This design was run with modified .lib files in place of the original ASAP7 PDK's. Gate delays, capacitances and power were changed (see the excerpt below), so these are not the results of the original ASAP7. The PDK's .lef, .gds and wire RC files are unchanged.

`config.mk`:
```
export PLATFORM = asap7
export DESIGN_NAME = seq_detector_flat
export DESIGN_NICKNAME = d
export VERILOG_FILES = /design/src/rtl/seq_detector_if.sv /design/src/rtl/seq_detector.sv /design/src/flat_wrapper.sv
export SDC_FILE = /design/constraint.sdc
export NUM_CORES = 1
export LEC_CHECK = 0
export ABC_AREA = 1
export BC_NLDM_LIB_FILES = /design/modified/asap7sc7p5t_AO_RVT_FF_nldm_211120.lib /design/modified/asap7sc7p5t_INVBUF_RVT_FF_nldm_220122.lib /design/modified/asap7sc7p5t_OA_RVT_FF_nldm_211120.lib /design/modified/asap7sc7p5t_SIMPLE_RVT_FF_nldm_211120.lib /design/modified/asap7sc7p5t_SEQ_RVT_FF_nldm_220123.lib
export BUFFER_PORTS_ARGS = -buffer_cell BUFx3_ASAP7_75t_R
export CORE_MARGIN = 1
export CORE_UTILIZATION = 44
export CORNER = BC
export DETAILED_ROUTE_END_ITERATION = 12
export PLACE_DENSITY = 0.75
export SLEW_MARGIN = 30
export SYNTH_ARGS = -nofsm -noshare
export SYNTH_HDL_FRONTEND = slang
export SYNTH_SLANG_ARGS = --single-unit
export TNS_END_PERCENT = 20
```
`constraint.sdc`:
```
# times in ps, capacitances in fF
create_clock -name Clock -period 240 [get_ports Clock]
set_input_delay 72 -clock Clock [delete_from_list [all_inputs] [get_ports Clock]]
set_output_delay 72 -clock Clock [all_outputs]
set_load 10 [all_outputs]
```
`src/rtl/seq_detector_if.sv`:
```
// Serial pattern-detector bus: data/config from the master, match status back from the detector.
interface seq_detector_if #(
  parameter int unsigned PAT_W = 4,
  parameter int unsigned CNT_W = 8
);
  localparam int unsigned ST_W = $clog2(PAT_W + 1);

  logic             In;
  logic             InValid;
  logic [PAT_W-1:0] Pattern;
  logic             Overlap;
  logic             Clear;
  logic             Out;
  logic [ST_W-1:0]  State;
  logic [CNT_W-1:0] MatchCount;

  modport master (
    output In, InValid, Pattern, Overlap, Clear,
    input  Out, State, MatchCount
  );

  modport slave (
    input  In, InValid, Pattern, Overlap, Clear,
    output Out, State, MatchCount
  );
endinterface

```
`src/rtl/seq_detector.sv`:
```
// Serial bit-pattern detector with fill tracking and optional saturating match counter.
// Define SEQ_DETECTOR_COUNT_EN to build the match counter; otherwise MatchCount is tied to 0.
module seq_detector #(
  parameter int unsigned PAT_W = 4,
  parameter int unsigned CNT_W = 8
) (
  input  logic          Clock,
  input  logic          Reset,
  seq_detector_if.slave bus
);
  localparam int unsigned ST_W = $clog2(PAT_W + 1);

  logic [PAT_W-1:0] window_q, window_d;
  logic [ST_W-1:0]  state_q,  state_d;
  logic             out_q,    out_d;
  logic [PAT_W-1:0] shifted_c;
  logic             match_c;

  // Newest bit enters at the top; window[0] is the oldest.
  assign shifted_c = {bus.In, window_q[PAT_W-1:1]};
  assign match_c   = bus.InValid && (state_q >= ST_W'(PAT_W - 1)) && (shifted_c == bus.Pattern);

  always_comb begin
    window_d = window_q;
    state_d  = state_q;
    out_d    = match_c;
    if (bus.InValid) begin
      window_d = shifted_c;
      if (match_c && !bus.Overlap) begin
        state_d = '0;
      end else if (state_q != ST_W'(PAT_W)) begin
        state_d = state_q + ST_W'(1);
      end
    end
  end

  // Reset beats Clear, Clear beats any match on the same edge.
  always_ff @(posedge Clock) begin
    if (Reset || bus.Clear) begin
      window_q <= '0;
      state_q  <= '0;
      out_q    <= 1'b0;
    end else begin
      window_q <= window_d;
      state_q  <= state_d;
      out_q    <= out_d;
    end
  end

  assign bus.Out   = out_q;
  assign bus.State = state_q;

`ifdef SEQ_DETECTOR_COUNT_EN
  logic [CNT_W-1:0] cnt_q, cnt_d;

  // Saturating: hold at all-ones instead of wrapping.
  always_comb begin
    cnt_d = cnt_q;
    if (match_c && (cnt_q != '1)) begin
      cnt_d = cnt_q + CNT_W'(1);
    end
  end

  always_ff @(posedge Clock) begin
    if (Reset || bus.Clear) begin
      cnt_q <= '0;
    end else begin
      cnt_q <= cnt_d;
    end
  end

  assign bus.MatchCount = cnt_q;
`else
  assign bus.MatchCount = CNT_W'(0);
`endif

endmodule

```
`src/flat_wrapper.sv`:
```
// flat-port wrapper written by rule: the top's interface ports become plain ports
module seq_detector_flat 
#(
  parameter int unsigned PAT_W = 4,
  parameter int unsigned CNT_W = 8
)
  (Clock, Reset, bus_In, bus_InValid, bus_Pattern, bus_Overlap, bus_Clear, bus_Out, bus_State, bus_MatchCount);
  seq_detector_if #(.PAT_W(PAT_W), .CNT_W(CNT_W)) bus_i ();
  input  logic Clock;
  input  logic Reset;
  input wire logic [$bits(bus_i.In)-1:0] bus_In;
  input wire logic [$bits(bus_i.InValid)-1:0] bus_InValid;
  input wire logic [$bits(bus_i.Pattern)-1:0] bus_Pattern;
  input wire logic [$bits(bus_i.Overlap)-1:0] bus_Overlap;
  input wire logic [$bits(bus_i.Clear)-1:0] bus_Clear;
  output wire logic [$bits(bus_i.Out)-1:0] bus_Out;
  output wire logic [$bits(bus_i.State)-1:0] bus_State;
  output wire logic [$bits(bus_i.MatchCount)-1:0] bus_MatchCount;
  assign bus_i.In = bus_In;
  assign bus_i.InValid = bus_InValid;
  assign bus_i.Pattern = bus_Pattern;
  assign bus_i.Overlap = bus_Overlap;
  assign bus_i.Clear = bus_Clear;
  assign bus_Out = bus_i.Out;
  assign bus_State = bus_i.State;
  assign bus_MatchCount = bus_i.MatchCount;
  seq_detector #(.PAT_W(PAT_W), .CNT_W(CNT_W)) u_core (.Clock(Clock), .Reset(Reset), .bus(bus_i));
endmodule
```
`asap7_excerpts/config.mk`:
```
# Excerpt of asap7/config.mk
# A value set with ?= is a default, which the design's own settings replace.
export DONT_USE_CELLS          = *x1p*_ASAP7* *xp*_ASAP7*
export DONT_USE_CELLS          += SDF* ICG*
export PLACE_DENSITY ?= 0.60
export MIN_ROUTING_LAYER       ?= M2
export MIN_CLK_ROUTING_LAYER   ?= M4
export MAX_ROUTING_LAYER       ?= M7
```
`asap7_excerpts/tech.lef`:
```
# Excerpt of asap7/lef/asap7_tech_1x_201209.lef
LAYER M1
  TYPE ROUTING ;
  DIRECTION VERTICAL ;
  PITCH 0.036 ;
  WIDTH 0.018 ;
END M1
LAYER M2
  TYPE ROUTING ;
  DIRECTION HORIZONTAL ;
  WIDTH 0.018 ;
  PITCH 0.045 0.036 ;
END M2
LAYER M3
  TYPE ROUTING ;
  DIRECTION VERTICAL ;
  PITCH 0.036 ;
  WIDTH 0.018 ;
END M3
LAYER M4
  TYPE ROUTING ;
  DIRECTION HORIZONTAL ;
  PITCH 0.048 ;
  WIDTH 0.024 ;
END M4
LAYER M5
  TYPE ROUTING ;
  DIRECTION VERTICAL ;
  PITCH 0.048 ;
  WIDTH 0.024 ;
END M5
LAYER M6
  TYPE ROUTING ;
  DIRECTION HORIZONTAL ;
  PITCH 0.064 ;
  WIDTH 0.032 ;
END M6
LAYER M7
  TYPE ROUTING ;
  DIRECTION VERTICAL ;
  PITCH 0.064 ;
  WIDTH 0.032 ;
  TYPE ROUTING ;
  DIRECTION VERTICAL ;
END M7
# Excerpt of asap7/lef/asap7sc7p5t_28_R_1x_220121a.lef
SITE asap7sc7p5t
  CLASS CORE ;
  SIZE 0.054 BY 0.270 ;
END asap7sc7p5t
```
`asap7_excerpts/setRC.tcl`:
```
# Excerpt of asap7/setRC.tcl
# kohm/um and fF/um, for estimates until the routed wires are extracted.
set_layer_rc -layer M2 -resistance 4.62311E-02 -capacitance 1.84542E-01
set_layer_rc -layer M3 -resistance 3.63251E-02 -capacitance 1.53955E-01
set_layer_rc -layer M4 -resistance 2.03083E-02 -capacitance 1.89434E-01
set_layer_rc -layer M5 -resistance 1.93005E-02 -capacitance 1.71593E-01
set_layer_rc -layer M6 -resistance 1.18619E-02 -capacitance 1.76146E-01
set_layer_rc -layer M7 -resistance 1.25311E-02 -capacitance 1.47030E-01
set_wire_rc -signal -resistance 3.23151E-02 -capacitance 1.73323E-01
set_wire_rc -clock -resistance 5.13971E-02 -capacitance 1.44549E-01
```
`asap7_excerpts/modified/cells.lib`:
```
/* Modified .lib (not the original ASAP7 values) */
/* Excerpt of the modified library that the flow read. It holds, for a selection of cell families,
   the type with the most total area after synthesis of run 1. Some cells of the worst setup path
   after layout of run 1 are included. Delay tables are given for some arcs of that path, cut to the
   rows and columns near its slews and loads. Further tables are examples, with their first few
   index points only. All files have the units and conditions of the first. Other cells, attributes
   and tables are omitted. */
/* /design/modified/asap7sc7p5t_AO_RVT_FF_nldm_211120.lib (modified) */
library (asap7sc7p5t_AO_RVT_FF_nldm_211120) {
  delay_model : table_lookup;
  capacitive_load_unit (1,ff);
  leakage_power_unit : "1pW";
  time_unit : "1ps";
  voltage_unit : "1V";
  nom_voltage : 0.77;
  lu_table_template (delay_template_7x7_x1) {
    variable_1 : input_net_transition;
    variable_2 : total_output_net_capacitance;
  }
  cell (AOI21x1_ASAP7_75t_R) {
    area : 0.11664;
    leakage_power () {
      value : 127.652;
    }
    pin (Y) {
      direction : output;
      function : "(!A1 * !B) + (!A2 * !B)";
      max_capacitance : 23.04;
      timing () {
        related_pin : "A1";
        timing_sense : negative_unate;
        timing_type : combinational;
        cell_rise (delay_template_7x7_x1) {
          index_1 ("5, 10, 20");
          index_2 ("0.36, 0.72, 1.44");
          values ( \
            "10.5636, 12.3977, 15.8924", \
            "12.2278, 14.2668, 17.822", \
            "14.5046, 16.8524, 21.0441" \
          );
        }
      }
    }
    pin (A1) {
      direction : input;
      capacitance : 1.42576;
      rise_capacitance : 1.40677;
      fall_capacitance : 1.42576;
    }
    pin (A2) {
      direction : input;
      capacitance : 1.25324;
      rise_capacitance : 1.25217;
      fall_capacitance : 1.25324;
    }
    pin (B) {
      direction : input;
      capacitance : 1.42786;
      rise_capacitance : 1.42786;
      fall_capacitance : 1.425;
    }
  }
}
/* /design/modified/asap7sc7p5t_INVBUF_RVT_FF_nldm_220122.lib (modified) */
library (asap7sc7p5t_INVBUF_RVT_FF_nldm_211120) {
  lu_table_template (delay_template_7x7_x1) {
    variable_1 : input_net_transition;
    variable_2 : total_output_net_capacitance;
  }
  cell (BUFx12f_ASAP7_75t_R) {
    area : 0.26244;
    pin (Y) {
      direction : output;
      function : "A";
      max_capacitance : 368.64;
      timing () {
        related_pin : "A";
        timing_sense : positive_unate;
        timing_type : combinational;
        cell_rise (delay_template_7x7_x1) {
          index_1 ("10, 20");
          index_2 ("5.76, 11.52, 23.04");
          values ( \
            "22.3274, 25.4443, 30.8406", \
            "26.5075, 29.6604, 35.0796" \
          );
        }
      }
    }
    pin (A) {
      direction : input;
      capacitance : 3.7205;
      rise_capacitance : 3.7205;
      fall_capacitance : 3.71358;
    }
  }
  cell (BUFx2_ASAP7_75t_R) {
    area : 0.0729;
    leakage_power () {
      value : 201.79;
    }
    pin (Y) {
      direction : output;
      function : "A";
      max_capacitance : 92.16;
    }
    pin (A) {
      direction : input;
      capacitance : 0.82517;
      rise_capacitance : 0.82517;
      fall_capacitance : 0.82469;
    }
  }
  cell (BUFx6f_ASAP7_75t_R) {
    area : 0.1458;
    pin (Y) {
      direction : output;
      function : "A";
      max_capacitance : 184.32;
      timing () {
        related_pin : "A";
        timing_sense : positive_unate;
        timing_type : combinational;
        cell_rise (delay_template_7x7_x1) {
          index_1 ("20, 40, 80");
          index_2 ("2.88, 5.76");
          values ( \
            "25.6879, 28.5602", \
            "31.5228, 34.4756", \
            "39.0901, 42.2181" \
          );
        }
      }
    }
    pin (A) {
      direction : input;
      capacitance : 1.90642;
      rise_capacitance : 1.90642;
      fall_capacitance : 1.90136;
    }
  }
  cell (INVx1_ASAP7_75t_R) {
    area : 0.04374;
    leakage_power () {
      value : 50.2289;
    }
    pin (Y) {
      direction : output;
      function : "!A";
      max_capacitance : 46.08;
    }
    pin (A) {
      direction : input;
      capacitance : 0.690553;
      rise_capacitance : 0.690515;
      fall_capacitance : 0.690553;
    }
  }
  cell (INVx5_ASAP7_75t_R) {
    area : 0.10206;
    pin (Y) {
      direction : output;
      function : "!A";
      max_capacitance : 184.32;
      timing () {
        related_pin : "A";
        timing_sense : negative_unate;
        timing_type : combinational;
        cell_rise (delay_template_7x7_x1) {
          index_1 ("40, 80");
          index_2 ("2.88, 5.76");
          values ( \
            "17.0567, 22.7725", \
            "22.9575, 30.4995" \
          );
        }
      }
    }
    pin (A) {
      direction : input;
      capacitance : 3.2607;
      rise_capacitance : 3.2607;
      fall_capacitance : 3.25435;
    }
  }
}
/* /design/modified/asap7sc7p5t_OA_RVT_FF_nldm_211120.lib (modified) */
library (asap7sc7p5t_OA_RVT_FF_nldm_211120) {
  lu_table_template (delay_template_7x7_x1) {
    variable_1 : input_net_transition;
    variable_2 : total_output_net_capacitance;
  }
  cell (OA211x2_ASAP7_75t_R) {
    area : 0.11664;
    leakage_power () {
      value : 253.8;
    }
    pin (Y) {
      direction : output;
      function : "(A1 * B * C) + (A2 * B * C)";
      max_capacitance : 92.16;
      timing () {
        related_pin : "A1";
        timing_sense : positive_unate;
        timing_type : combinational;
        cell_rise (delay_template_7x7_x1) {
          index_1 ("5, 10, 20");
          index_2 ("1.44, 2.88");
          values ( \
            "33.6847, 38.7037", \
            "36.1549, 41.0074", \
            "40.9111, 45.8814" \
          );
        }
      }
    }
    pin (A1) {
      direction : input;
      capacitance : 0.535754;
      rise_capacitance : 0.531273;
      fall_capacitance : 0.535754;
    }
    pin (A2) {
      direction : input;
      capacitance : 0.564715;
      rise_capacitance : 0.564366;
      fall_capacitance : 0.564715;
    }
    pin (B) {
      direction : input;
      capacitance : 0.432647;
      rise_capacitance : 0.432647;
      fall_capacitance : 0.425988;
    }
    pin (C) {
      direction : input;
      capacitance : 0.442788;
      rise_capacitance : 0.442788;
      fall_capacitance : 0.434751;
    }
  }
}
/* /design/modified/asap7sc7p5t_SIMPLE_RVT_FF_nldm_211120.lib (modified) */
library (asap7sc7p5t_SIMPLE_RVT_FF_nldm_250407) {
  lu_table_template (delay_template_7x7) {
    variable_1 : input_net_transition;
    variable_2 : total_output_net_capacitance;
  }
  power_lut_template (power_template_7x7) {
    variable_1 : input_transition_time;
    variable_2 : total_output_net_capacitance;
  }
  cell (AND2x2_ASAP7_75t_R) {
    area : 0.08748;
    cell_leakage_power : 144.395;
    leakage_power () {
      value : 144.395;
    }
    pin (Y) {
      direction : output;
      function : "(A * B)";
      max_capacitance : 92.16;
      timing () {
        related_pin : "A";
        timing_sense : positive_unate;
        timing_type : combinational;
        cell_rise (delay_template_7x7) {
          index_1 ("5, 10, 20");
          index_2 ("1.44, 2.88, 5.76");
          values ( \
            "23.7489, 27.8154, 34.8302", \
            "25.334, 29.3967, 36.4022", \
            "28.1631, 32.2472, 39.2735" \
          );
        }
      }
    }
    pin (A) {
      direction : input;
      capacitance : 0.678632;
      rise_capacitance : 0.678632;
      fall_capacitance : 0.665083;
    }
    pin (B) {
      direction : input;
      capacitance : 0.692413;
      rise_capacitance : 0.691367;
      fall_capacitance : 0.692413;
    }
  }
  cell (NAND2x1_ASAP7_75t_R) {
    area : 0.08748;
    cell_leakage_power : 143.125;
    leakage_power () {
      value : 143.125;
    }
    pin (Y) {
      direction : output;
      function : "(!A) + (!B)";
      max_capacitance : 46.08;
      timing () {
        related_pin : "A";
        timing_sense : negative_unate;
        timing_type : combinational;
        cell_rise (delay_template_7x7) {
          index_1 ("5, 10");
          index_2 ("0.72, 1.44");
          values ( \
            "8.06514, 10.1475", \
            "9.76974, 11.8645" \
          );
        }
      }
      internal_power () {
        related_pin : "B";
        rise_power (power_template_7x7) {
          index_1 ("5, 10, 20");
          index_2 ("0.72, 1.44, 2.88");
          values ( \
            "0.152805, 0.167066, 0.180113", \
            "0.139367, 0.15174, 0.16613", \
            "0.134617, 0.142018, 0.151948" \
          );
        }
      }
    }
    pin (A) {
      direction : input;
      capacitance : 1.28399;
      rise_capacitance : 1.28399;
      fall_capacitance : 1.24392;
    }
    pin (B) {
      direction : input;
      capacitance : 1.28585;
      rise_capacitance : 1.28394;
      fall_capacitance : 1.28585;
    }
  }
  cell (NOR2x1_ASAP7_75t_R) {
    area : 0.08748;
    cell_leakage_power : 86.6998;
    leakage_power () {
      value : 86.6998;
    }
    pin (Y) {
      direction : output;
      function : "(!A * !B)";
      max_capacitance : 46.08;
      timing () {
        related_pin : "A";
        timing_sense : negative_unate;
        timing_type : combinational;
        cell_rise (delay_template_7x7) {
          index_1 ("5, 10, 20");
          index_2 ("0.72, 1.44");
          values ( \
            "10.0221, 12.8124", \
            "11.8222, 14.7016", \
            "14.1415, 17.5745" \
          );
        }
      }
    }
    pin (A) {
      direction : input;
      capacitance : 1.38359;
      rise_capacitance : 1.33699;
      fall_capacitance : 1.38359;
    }
    pin (B) {
      direction : input;
      capacitance : 1.40232;
      rise_capacitance : 1.40232;
      fall_capacitance : 1.39983;
    }
  }
  cell (OR4x1_ASAP7_75t_R) {
    area : 0.10206;
    cell_leakage_power : 123.605;
    leakage_power () {
      value : 123.605;
    }
    pin (Y) {
      direction : output;
      function : "(A) + (B) + (C) + (D)";
      max_capacitance : 46.08;
      timing () {
        related_pin : "A";
        timing_sense : positive_unate;
        timing_type : combinational;
        cell_rise (delay_template_7x7) {
          index_1 ("5, 10");
          index_2 ("0.72, 1.44");
          values ( \
            "12.1836, 14.6992", \
            "13.9244, 16.4431" \
          );
        }
      }
    }
    pin (A) {
      direction : input;
      capacitance : 0.899994;
      rise_capacitance : 0.899994;
      fall_capacitance : 0.897871;
    }
    pin (B) {
      direction : input;
      capacitance : 0.840694;
      rise_capacitance : 0.824937;
      fall_capacitance : 0.840694;
    }
    pin (C) {
      direction : input;
      capacitance : 0.838898;
      rise_capacitance : 0.821542;
      fall_capacitance : 0.838898;
    }
    pin (D) {
      direction : input;
      capacitance : 0.863707;
      rise_capacitance : 0.844838;
      fall_capacitance : 0.863707;
    }
  }
  cell (TIELOx1_ASAP7_75t_R) {
    area : 0.04374;
    cell_leakage_power : 1.68596;
    leakage_power () {
      value : 1.68596;
    }
    pin (L) {
      direction : output;
      function : "0";
    }
  }
  cell (XOR2x2_ASAP7_75t_R) {
    area : 0.16038;
    cell_leakage_power : 294.936;
    leakage_power () {
      value : 294.936;
    }
    pin (Y) {
      direction : output;
      function : "(A * !B) + (!A * B)";
      max_capacitance : 92.16;
      timing () {
        related_pin : "A";
        timing_sense : non_unate;
        timing_type : combinational;
        cell_rise (delay_template_7x7) {
          index_1 ("5, 10");
          index_2 ("1.44, 2.88");
          values ( \
            "26.5221, 29.4904", \
            "28.2068, 31.1799" \
          );
        }
      }
      internal_power () {
        related_pin : "B";
        rise_power (power_template_7x7) {
          index_1 ("5, 10");
          index_2 ("1.44, 2.88, 5.76");
          values ( \
            "1.3127, 1.32641, 1.34903", \
            "1.30027, 1.31675, 1.33465" \
          );
        }
      }
    }
    pin (A) {
      direction : input;
      capacitance : 1.24478;
      rise_capacitance : 1.1484;
      fall_capacitance : 1.24478;
    }
    pin (B) {
      direction : input;
      capacitance : 1.35217;
      rise_capacitance : 1.35217;
      fall_capacitance : 1.344;
    }
  }
}
/* /design/modified/asap7sc7p5t_SEQ_RVT_FF_nldm_220123.lib (modified) */
library (asap7sc7p5t_SEQ_RVT_FF_nldm_220123) {
  lu_table_template (delay_template_7x7) {
    variable_1 : input_net_transition;
    variable_2 : total_output_net_capacitance;
  }
  power_lut_template (passive_power_template_7x1) {
    variable_1 : input_transition_time;
  }
  cell (DFFHQNx1_ASAP7_75t_R) {
    area : 0.2916;
    leakage_power () {
      value : 322.494;
    }
    pin (QN) {
      direction : output;
      function : "IQN";
      max_capacitance : 46.08;
    }
    pin (CLK) {
      direction : input;
      capacitance : 0.54811;
      rise_capacitance : 0.543321;
      fall_capacitance : 0.54811;
      internal_power () {
        when : "(!D * !QN)";
        fall_power (passive_power_template_7x1) {
          index_1 ("5, 10, 20");
          values ( \
            "0.810231, 0.803691, 0.79787" \
          );
        }
      }
    }
    pin (D) {
      direction : input;
      capacitance : 0.652417;
      rise_capacitance : 0.652417;
      fall_capacitance : 0.650219;
    }
    ff (IQN,IQNN) {
      clocked_on : "CLK";
      next_state : "!D";
    }
  }
  cell (DFFHQNx2_ASAP7_75t_R) {
    area : 0.30618;
    pin (QN) {
      direction : output;
      function : "IQN";
      max_capacitance : 92.16;
      timing () {
        related_pin : "CLK";
        timing_sense : non_unate;
        timing_type : rising_edge;
        cell_fall (delay_template_7x7) {
          index_1 ("10, 20");
          index_2 ("2.88, 5.76, 11.52");
          values ( \
            "76.958, 87.9834, 104.529", \
            "81.5777, 92.6019, 109.149" \
          );
        }
      }
    }
    pin (CLK) {
      direction : input;
      capacitance : 0.548057;
      rise_capacitance : 0.543286;
      fall_capacitance : 0.548057;
    }
    pin (D) {
      direction : input;
      capacitance : 0.652631;
      rise_capacitance : 0.652631;
      fall_capacitance : 0.650404;
    }
    ff (IQN,IQNN) {
      clocked_on : "CLK";
      next_state : "!D";
    }
  }
}
```
The following results are with the modified .lib, not the original.
Use of the excerpt's cells after synthesis of run 1
cells by type
  library cell      number  area of all instances (sq um)
  DFFHQNx1          7       2.041
  NAND2x1           9       0.787
  XOR2x2            4       0.642
  BUFx2             8       0.583
  AOI21x1           3       0.350
  INVx1             8       0.350
  BUFx12f           1       0.262
  NOR2x1            2       0.175
  OA211x2           1       0.117
  INVx5             1       0.102
  OR4x1             1       0.102
  AND2x2            1       0.087
  TIELOx1           1       0.044
  other types (10)  19      2.479
  total             66      8.121

Slew, load and delay along the final worst setup path of run 1
With extracted wires. A load is pins plus wire; the timer also models wire resistance, so a delay can differ from the table's value at that load.

launch
  path kind = register -> output
  launch clock arrival = 51.0 ps

arcs
  library cell  arc      edges       input wire delay (ps)  input slew (ps)  output load (fF)  arc delay (ps)  arrival at the output (ps)
  DFFHQNx2      CLK->QN  rise->fall  0.0                    19.6             4.42              87.2            138.1
  INVx5         A->Y     fall->rise  0.3                    43.9             3.10              18.0            156.4
  BUFx6f        A->Y     rise->rise  0.2                    21.4             4.90              27.9            184.5
  BUFx12f       A->Y     rise->rise  0.6                    15.0             10.10             26.3            211.5

at the end point
  data arrival time = 212.4 ps
  required time = 168.0 ps
  path slack = -44.4 ps

The following results are with the modified .lib, not the original.
==> flow_metrics.py, run 1 <==
metrics = {
    "power": {
        "p_leak_nw": 17.9,
        "p_sw_frac": 0.408,
        "finalPower_uw": 130,
        "clkPwrFrac": 0.227,
        "ir_drop_uv": 2240,
        "p_sw_uw": 52.8,
        "comb_power_share": 0.368,
        "powerDensity_nw_per_um2": 10900,
        "seqPwrFrac": 0.405,
        "p_int_uw": 76.8,
    },
    "route": {
        "num_vias": 556,
        "via_per_inst": 4.28,
        "wl_m2_microns": 48,
        "drtIter0Drc": 4,
        "wl_m4_microns": 9,
        "drcViolationCount": 0,
        "dr_wl_m3_microns": 60,
        "postRouteWirelength_microns": 128,
        "first_pass_iters": 2,
        "ant_nets": 0,
        "post_drt_wl_per_cell_microns": 0.985,
    },
    "worst_setup_path": {
        "crit_family": "flip-flops",
        "path_buf_inv": 3,
        "crit_path_end_kind": "output port",
        "reg2reg_from": "u_core.bus.State[0]",
        "critical_path.max_stage_delay_ps": 87,
        "crit_required_ps": 168,
        "crit_slowest_cell": "DFFHQNx2",
        "start_kind": "flip-flop",
        "crit_chain": "INVx5 > BUFx6f > BUFx12f",
        "regToRegSetupSlack_ps": -34,
        "timing.setup.critical_path_class": "reg2out",
        "arrival_ps": 212,
        "worstSetupStartpoint": "u_core.bus.State[0]",
        "crit_fanout": 2,
    },
    "logic_synthesis": {
        "ys_warn_count": 1,
        "seq_area_frac_synth": 0.251,
        "synth.avg_cell_area_sq_um": 0.123,
        "netlist_area_sq_um": 8.12,
        "synth-seq-cells": 7,
        "synthCells": 66,
        "netlist_top_cells_area": "DFFHQNx1, NAND2x1, NAND2x2, XOR2x2, BUFx2",
        "yosysUniqueCellTypes": 23,
        "synth_top_cell_area_share": 0.251,
        "synth_area_leader_cell": "DFFHQNx1",
    },
    "clock_tree": {
        "cts_tree": "built",
        "numCtsBuffers": 3,
        "htreeDepth": 1,
        "cts.clk_slew.worst_paths_ps": 20,
        "cts_buffer_depth": 2,
        "cts.root.buffer_cell": "BUFx2",
        "cts_sinks": 7,
        "ctsHoldBuffers": 0,
        "clock_latency_ps": 51,
    },
    "sta": {
        "final_hold_viol_count": 0,
        "finalWorstSetupSlack_ps": -44.4,
        "fin_skew_ps": 2.44,
        "rsz0062_at_grt": "yes",
        "setup_violations": 7,
        "slew-limit-headroom": 0.854,
        "max_freq_mhz": 3520,
        "tightest_slew_ps": 46.6,
        "finalSetupTns_ps": -198,
        "finalMaxSlewViolations": 0,
        "min_period_over_period": 1.19,
        "fin_crit_ps": 284,
    },
    "hold_path": {
        "min_from": "bus_In",
        "hp-class": "in2reg",
    },
    "die": {
        "coreArea_sq_um": 17.3,
        "io_pins": 22,
        "dieHeight_microns": 6.30,
        "rows": 15,
        "initial_core_util": 0.470,
        "die-area_sq_um": 39.6,
        "die_x_microns": 6.30,
    },
    "placed_design": {
        "gp_congestion": 0.460,
        "placed_cells": 122,
        "io_buffers": 13,
        "hpwl_microns": 112,
    },
    "layout": {
        "nFillCells": 107,
        "area_delta_synth_final_pct": 46.7,
        "layout_common_cells": "BUFx3, NAND2x1, INVx1, TIELOx1",
        "final_common_cell": "BUFx3",
        "drive_gt1_frac": 0.570,
        "layout.cells.non_filler": 130,
        "nets": 111,
        "utilization": 0.689,
        "antenna_cells": 0,
    },
    "job": {
        "maxCapViolCount": 0,
    },
    "global_route": {
        "grt_max_degree": 6,
        "grt_overflow": 0,
        "grt_pass1_wl_microns": 228,
        "gr-usage-all-layers": 0.0448,
        "grt_pass1_vias": 596,
    },
    "outcome": {
        "violations": "setup timing",
        "status": "complete, but fails checks",
    },
}
[through the flow]
| stage | setup WS (ps) | area, sq um | hold slack [ps] |
|---|---|---|---|
| after floorplan | -46.7 | 8.44 | 70.2 |
| after global placement | -26.2 | 10.9 | 91.0 |
| after detailed placement | -29.7 | 10.9 | 91.2 |
| after CTS | -44.2 | 11.9 | 56.8 |
| after global routing | -48.7 | 11.9 | 56.3 |
| final | -44.4 | 11.9 | 56.9 |
[Yosys cell counts]
cell type / n
DFFHQNx1: 7
XOR2x2: 4
INVx3: 2
NAND2x2: 5
NOR2x2: 1
AOI21x1: 3
INVx1: 8
NAND3x1: 3
INVx5: 1
XNOR2x2: 1
AO21x1: 3
AND2x2: 1
BUFx2: 8
NAND3x2: 1
OA211x2: 1
TIELOx1: 1
INVx2: 1
OAI21x1: 1
INVx4: 1
NOR2x1: 2
NAND2x1: 9
BUFx12f: 1
OR4x1: 1
[power by group through the flow]
stage | Sequential [mW] | Combinational (mW) | Clock, mW
5_1_grt | 0.0525 | 0.0494 | 0.0311
3_3_place_gp | 0.0546 | 0.0440 | 0
2_1_floorplan | 0.0551 | 0.0363 | 0
4_1_cts | 0.0525 | 0.0478 | 0.0297
3_5_place_dp | 0.0547 | 0.0443 | 0
6_report | 0.0525 | 0.0477 | 0.0295
[logic make-up after synthesis]
group / count (synthesis) / synth area share
compound gates: 8 / 0.104
xor+xnor: 5 / 0.0987
buf+inv: 22 / 0.196
flops: 7 / 0.251
other cells: 1 / 0.00539
simple gates: 23 / 0.345
[worst register-to-register path, stage delays in order, from the launching register on]
cell and delay [ps]:
DFFHQNx2 87, INVx5 18, BUFx3 30, NAND2x2 11, NAND2x2 12, NAND2x2 11, INVx4 13, NAND3x2 14
NAND2x2 23, NAND2x2 11, NAND2x1 13, NAND3x1 12, INVx3 10
[sequential cells by signal (all words and copies together), names as in the netlist]
| name | flops |
|---|---|
| u_core.bus.Out | 1 |
| u_core.bus.State | 3 |
| u_core.window_q | 3 |
[final cells by class]
type	count	area, sq um	share of cell area
tie cells	8	0.350	0.0294
well taps	30	0.875	0.0734
clock buffers	3	0.219	0.0184
repair buffers	32	3.15	0.264
flip-flops and latches	7	2.07	0.174
inverters	13	0.758	0.0636
clock inverters	1	0.0437	0.00367
multi-input cells	36	4.45	0.373
[metal layers]
metal / GRT usage / part of all wire
M6: 0 / 0
M3: 0.0844 / 0.47
M4: 0.0124 / 0.070
M2: 0.0831 / 0.38
M7: 0 / 0
M5: 0.0411 / 0.078
[repair_timing]
| action | 4_1_cts | 5_1_grt |
|---|---|---|
| setup buffers | 4 | 0 |
| setup endpoints to repair | 7 | 7 |
| resized for setup | 11 | 0 |
[path summary, 6_finish.rpt]
| check | end | depth (start not counted) |
|---|---|---|
| max | bus_State[0] | 3 |
| max reg2reg | u_core.bus.State[1] | 12 |
| min | u_core.window_q[3] | 2 |
| min reg2reg | u_core.window_q[1] | 2 |
Power figures use the tool's default switching activity.
==> inputs of run 2 (changes only) <==
--- a/config.mk
+++ b/config.mk
@@ -13,6 +13,7 @@
 export CORNER = BC
 export DETAILED_ROUTE_END_ITERATION = 12
 export PLACE_DENSITY = 0.75
+export RECOVER_POWER = 25
 export SLEW_MARGIN = 30
 export SYNTH_ARGS = -nofsm -noshare
 export SYNTH_HDL_FRONTEND = slang
The following results are with the modified .lib, not the original.
==> flow_metrics.py, run 2 (same netlist as run 1, synthesis figures left out) <==
metrics = {
    "outcome": {
        "status": "complete, but fails checks",
        "violations": "setup timing",
    },
    "sta": {
        "setup_violations": 7,
        "tightest_slew_ps": 46.6,
        "finalWorstSetupSlack_ps": -44.4,
        "rsz0062_at_grt": "yes",
        "finalSetupTns_ps": -198,
        "final_hold_viol_count": 0,
        "slew-limit-headroom": 0.854,
        "holdWs_ps": 56.9,
        "fin_crit_ps": 284,
        "finalMaxSlewViolations": 0,
        "max_freq_mhz": 3520,
        "min_period_over_period": 1.19,
        "fin_skew_ps": 2.44,
    },
    "die": {
        "coreArea_sq_um": 17.3,
        "rows": 15,
        "initial_core_util": 0.470,
        "io_pins": 22,
        "dieHeight_microns": 6.30,
        "die-area_sq_um": 39.6,
        "die_x_microns": 6.30,
    },
    "global_route": {
        "grt_max_degree": 6,
        "grt_pass1_wl_microns": 228,
        "grt_overflow": 0,
        "grt_pass1_vias": 596,
        "gr-usage-all-layers": 0.0448,
    },
    "route": {
        "drtIter0Drc": 4,
        "drcViolationCount": 0,
        "postRouteWirelength_microns": 128,
        "first_pass_iters": 2,
        "ant_nets": 0,
        "via_per_inst": 4.28,
        "num_vias": 556,
        "post_drt_wl_per_cell_microns": 0.985,
    },
    "layout": {
        "layout_common_cells": "BUFx3, NAND2x1, INVx1, TIELOx1",
        "utilization": 0.689,
        "final_common_cell": "BUFx3",
        "area_delta_synth_final_pct": 46.5,
        "antenna_cells": 0,
        "drive_gt1_frac": 0.570,
        "nets": 111,
    },
    "placed_design": {
        "io_buffers": 13,
        "hpwl_microns": 112,
        "gp_congestion": 0.460,
        "dp_slack_ps": -29.7,
    },
    "clock_tree": {
        "clock_latency_ps": 51,
        "htreeDepth": 1,
        "cts_sinks": 7,
        "numCtsBuffers": 3,
        "cts.root.buffer_cell": "BUFx2",
        "cts_buffer_depth": 2,
        "cts.clk_slew.worst_paths_ps": 20,
        "cts_tree": "built",
    },
    "power": {
        "powerDensity_nw_per_um2": 10900,
        "ir_drop_uv": 2240,
        "p_leak_nw": 17.9,
        "finalPower_uw": 130,
    },
    "worst_setup_path": {
        "start_kind": "flip-flop",
        "crit_path_end_kind": "output port",
        "crit_chain": "INVx5 > BUFx6f > BUFx12f",
        "crit_required_ps": 168,
        "arrival_ps": 212,
        "crit_fanout": 2,
        "critical_path.max_stage_delay_ps": 87,
        "crit_slowest_cell": "DFFHQNx2",
        "timing.setup.critical_path_class": "reg2out",
    },
    "hold_path": {
        "hp-class": "in2reg",
    },
    "job": {
        "maxCapViolCount": 0,
    },
}
[run 2: timing repair]
item | in CTS | in global routing
hold buffers | 0 | 0
setup endpoints to repair | 7 | 7
pin swaps | 0 | 0
resized for setup | 11 | 0
endpoints found under the hold margin | 0 | 0
setup buffers | 4 | 0
[run 2: per-layer routing]
metal  routed length [microns]  vias to the layer above  track usage
M7                           0                        -            0
M6                           0                        0            0
M5                          10                        0       0.0411
M4                           9                       15       0.0124
M3                          60                       27       0.0844
M2                          48                      266       0.0831
M1                           -                      248            -
[run 2: path summary, 6_finish.rpt]
| check | startpoint | to | slack, ps | cells past startpoint |
|---|---|---|---|---|
| setup reg to reg | u_core.bus.State[0] | u_core.bus.State[1] | -34 | 12 |
| hold reg to reg | u_core.window_q[1] | u_core.window_q[1] | 91 | 2 |
| hold / removal | bus_In | u_core.window_q[3] | 57 | 2 |
| setup / recovery | u_core.bus.State[0] | bus_State[0] | -44 | 3 |
[run 2: final cells by class]
class / instances / area, sq um
Inverter: 13 / 0.758
Clock inverter: 1 / 0.0437
Timing Repair Buffer: 32 / 3.13
Multi-Input combinational cell: 36 / 4.45
Sequential cell: 7 / 2.07
Fill cell: 108 / 5.38
Tap cell: 30 / 0.875
Tie cell: 8 / 0.350
Clock buffer: 3 / 0.219
[run 2: metrics by stage]
stage               std cells  instance area, sq um
global route              130                  11.9
finish                    130                  11.9
CTS                       130                  11.9
detailed placement        122                  10.9
floorplan                  73                  8.44
global placement          122                  10.9
[run 2: where the power goes]
part	switching, mW	internal (mW)
logic	0.0324	0.0152
registers	0.00168	0.0508
clock network	0.0188	0.0107
[run 2: worst max-delay path, delay by kind of cell, from the launching register on]
kind	cells	cell delay, ps
buffers and inverters	3	72
DFF	1	87
==> inputs of run 3 (changes only) <==
--- a/config.mk
+++ b/config.mk
@@ -14,6 +14,7 @@
 export DETAILED_ROUTE_END_ITERATION = 12
 export PLACE_DENSITY = 0.75
 export RECOVER_POWER = 25
+export REMOVE_ABC_BUFFERS = 1
 export SLEW_MARGIN = 30
 export SYNTH_ARGS = -nofsm -noshare
 export SYNTH_HDL_FRONTEND = slang
The following results are with the modified .lib, not the original.
==> flow_metrics.py, run 3 (same netlist as run 1, synthesis figures left out) <==
metrics = {
    "global_route": {
        "use_m2": 0.0783,
        "use_m4": 0.0258,
        "grt_pass1_wl_microns": 235,
        "use_m3": 0.0954,
        "grt_max_degree": 6,
        "grt_overflow": 0,
        "gr-usage-all-layers": 0.0477,
        "grt.busiest_layer": "M3",
        "grt_pass1_vias": 591,
    },
    "die": {
        "rows": 15,
        "io_pins": 22,
        "dieHeight_microns": 6.30,
        "die_x_microns": 6.30,
        "die-area_sq_um": 39.6,
        "initial_core_util": 0.470,
        "coreArea_sq_um": 17.3,
    },
    "layout": {
        "nets": 108,
        "drive_gt1_frac": 0.546,
        "layout_common_cells": "BUFx3, NAND2x1, INVx1, TIELOx1, DFFHQNx1",
        "final_common_cell": "BUFx3",
        "area_delta_synth_final_pct": 43.1,
        "antenna_cells": 0,
        "utilization": 0.673,
    },
    "route": {
        "post_drt_wl_per_cell_microns": 0.984,
        "drcViolationCount": 0,
        "num_vias": 555,
        "via_per_inst": 4.37,
        "ant_nets": 0,
        "postRouteWirelength_microns": 125,
        "drtIter0Drc": 13,
        "first_pass_iters": 2,
    },
    "worst_setup_path": {
        "crit_required_ps": 168,
        "crit_path_end_kind": "output port",
        "arrival_ps": 213,
        "timing.setup.critical_path_class": "reg2out",
        "crit_fanout": 2,
        "start_kind": "flip-flop",
    },
    "sta": {
        "min_period_over_period": 1.19,
        "fin_crit_ps": 285,
        "rsz0062_at_grt": "yes",
        "max_freq_mhz": 3510,
        "tightest_slew_ps": 59.7,
        "final_hold_viol_count": 0,
        "finalSetupTns_ps": -215,
        "fin_skew_ps": 2.51,
        "finalMaxSlewViolations": 0,
        "finalWorstSetupSlack_ps": -45.0,
        "slew-limit-headroom": 0.813,
        "setup_violations": 7,
    },
    "outcome": {
        "status": "complete, but fails checks",
        "violations": "setup timing",
    },
    "clock_tree": {
        "cts_buffer_depth": 2,
        "cts.root.buffer_cell": "BUFx2",
        "ctsHoldBuffers": 0,
        "cts.clk_slew.worst_paths_ps": 20,
        "clock_latency_ps": 51,
        "numCtsBuffers": 3,
        "htreeDepth": 1,
        "cts_sinks": 7,
        "cts_tree": "built",
    },
    "job": {
        "maxCapViolCount": 0,
    },
    "power": {
        "powerDensity_nw_per_um2": 11100,
        "ir_drop_uv": 3110,
        "p_leak_nw": 17.1,
        "finalPower_uw": 129,
    },
    "placed_design": {
        "hpwl_microns": 108,
        "io_buffers": 13,
        "gp_congestion": 0.480,
    },
    "hold_path": {
        "hp-class": "in2reg",
    },
}
==> run 3: changes by cell type in the layout (fill, tap and decap cells not counted) <==
cell / change
BUFx3: -3
DFFHQNx1: +1
DFFHQNx2: -1
==> run 3: what timing repair did <==
item,4_1_cts,5_1_grt
resized for setup,11,0
setup buffers,4,0
endpoints found under the hold margin,0,0
pin swaps,0,1
setup endpoints to repair,7,7
==> run 3: final cells by class <==
cell class                      instances  area, sq um
Tie cell                                8        0.350
Clock inverter                          1       0.0437
Clock buffer                            3        0.219
Sequential cell                         7         2.06
Timing Repair Buffer                   29         2.87
Multi-Input combinational cell         36         4.45
Inverter                               13        0.758
Tap cell                               30        0.875
Fill cell                             104         5.66
==> run 3: per-stage QoR <==
stage               instances  setup slack (ps)  area [sq um]  hold slack [ps]
finish                    127             -45.0          11.6             47.6
floorplan                  64             -48.1          7.58             66.3
CTS                       127             -45.5          11.6             46.8
detailed placement        119             -31.3          10.6             74.1
global placement          119             -27.4          10.6             72.6
global route              127             -51.8          11.6             46.8
==> run 3: where the power goes <==
group          switching [mW]  internal, mW
combinational          0.0319        0.0146
sequential            0.00172        0.0507
clock                  0.0189        0.0107
total                  0.0526        0.0760
==> run 3: worst paths after layout <==
path                        from                  end  slack, ps  cells after the start
max reg2reg  u_core.bus.State[0]  u_core.bus.State[0]        -43                     10
min reg2reg   u_core.window_q[2]   u_core.window_q[1]         73                      1
min                  bus_InValid  u_core.bus.State[0]         48                      4
max          u_core.bus.State[0]         bus_State[0]        -45                      3
==> run 3: routing by layer <==
metal,routed length [microns],part of all wire
M2,42,0.34
M3,63,0.50
M4,9,0.072
M5,10,0.080
M6,0,0
M7,0,0
==> run 3: worst max-delay path, stage by stage, from the launching register on <==
cell	delay [ps]
DFFHQNx1	85
INVx5	20
BUFx6f	29
BUFx12f	26
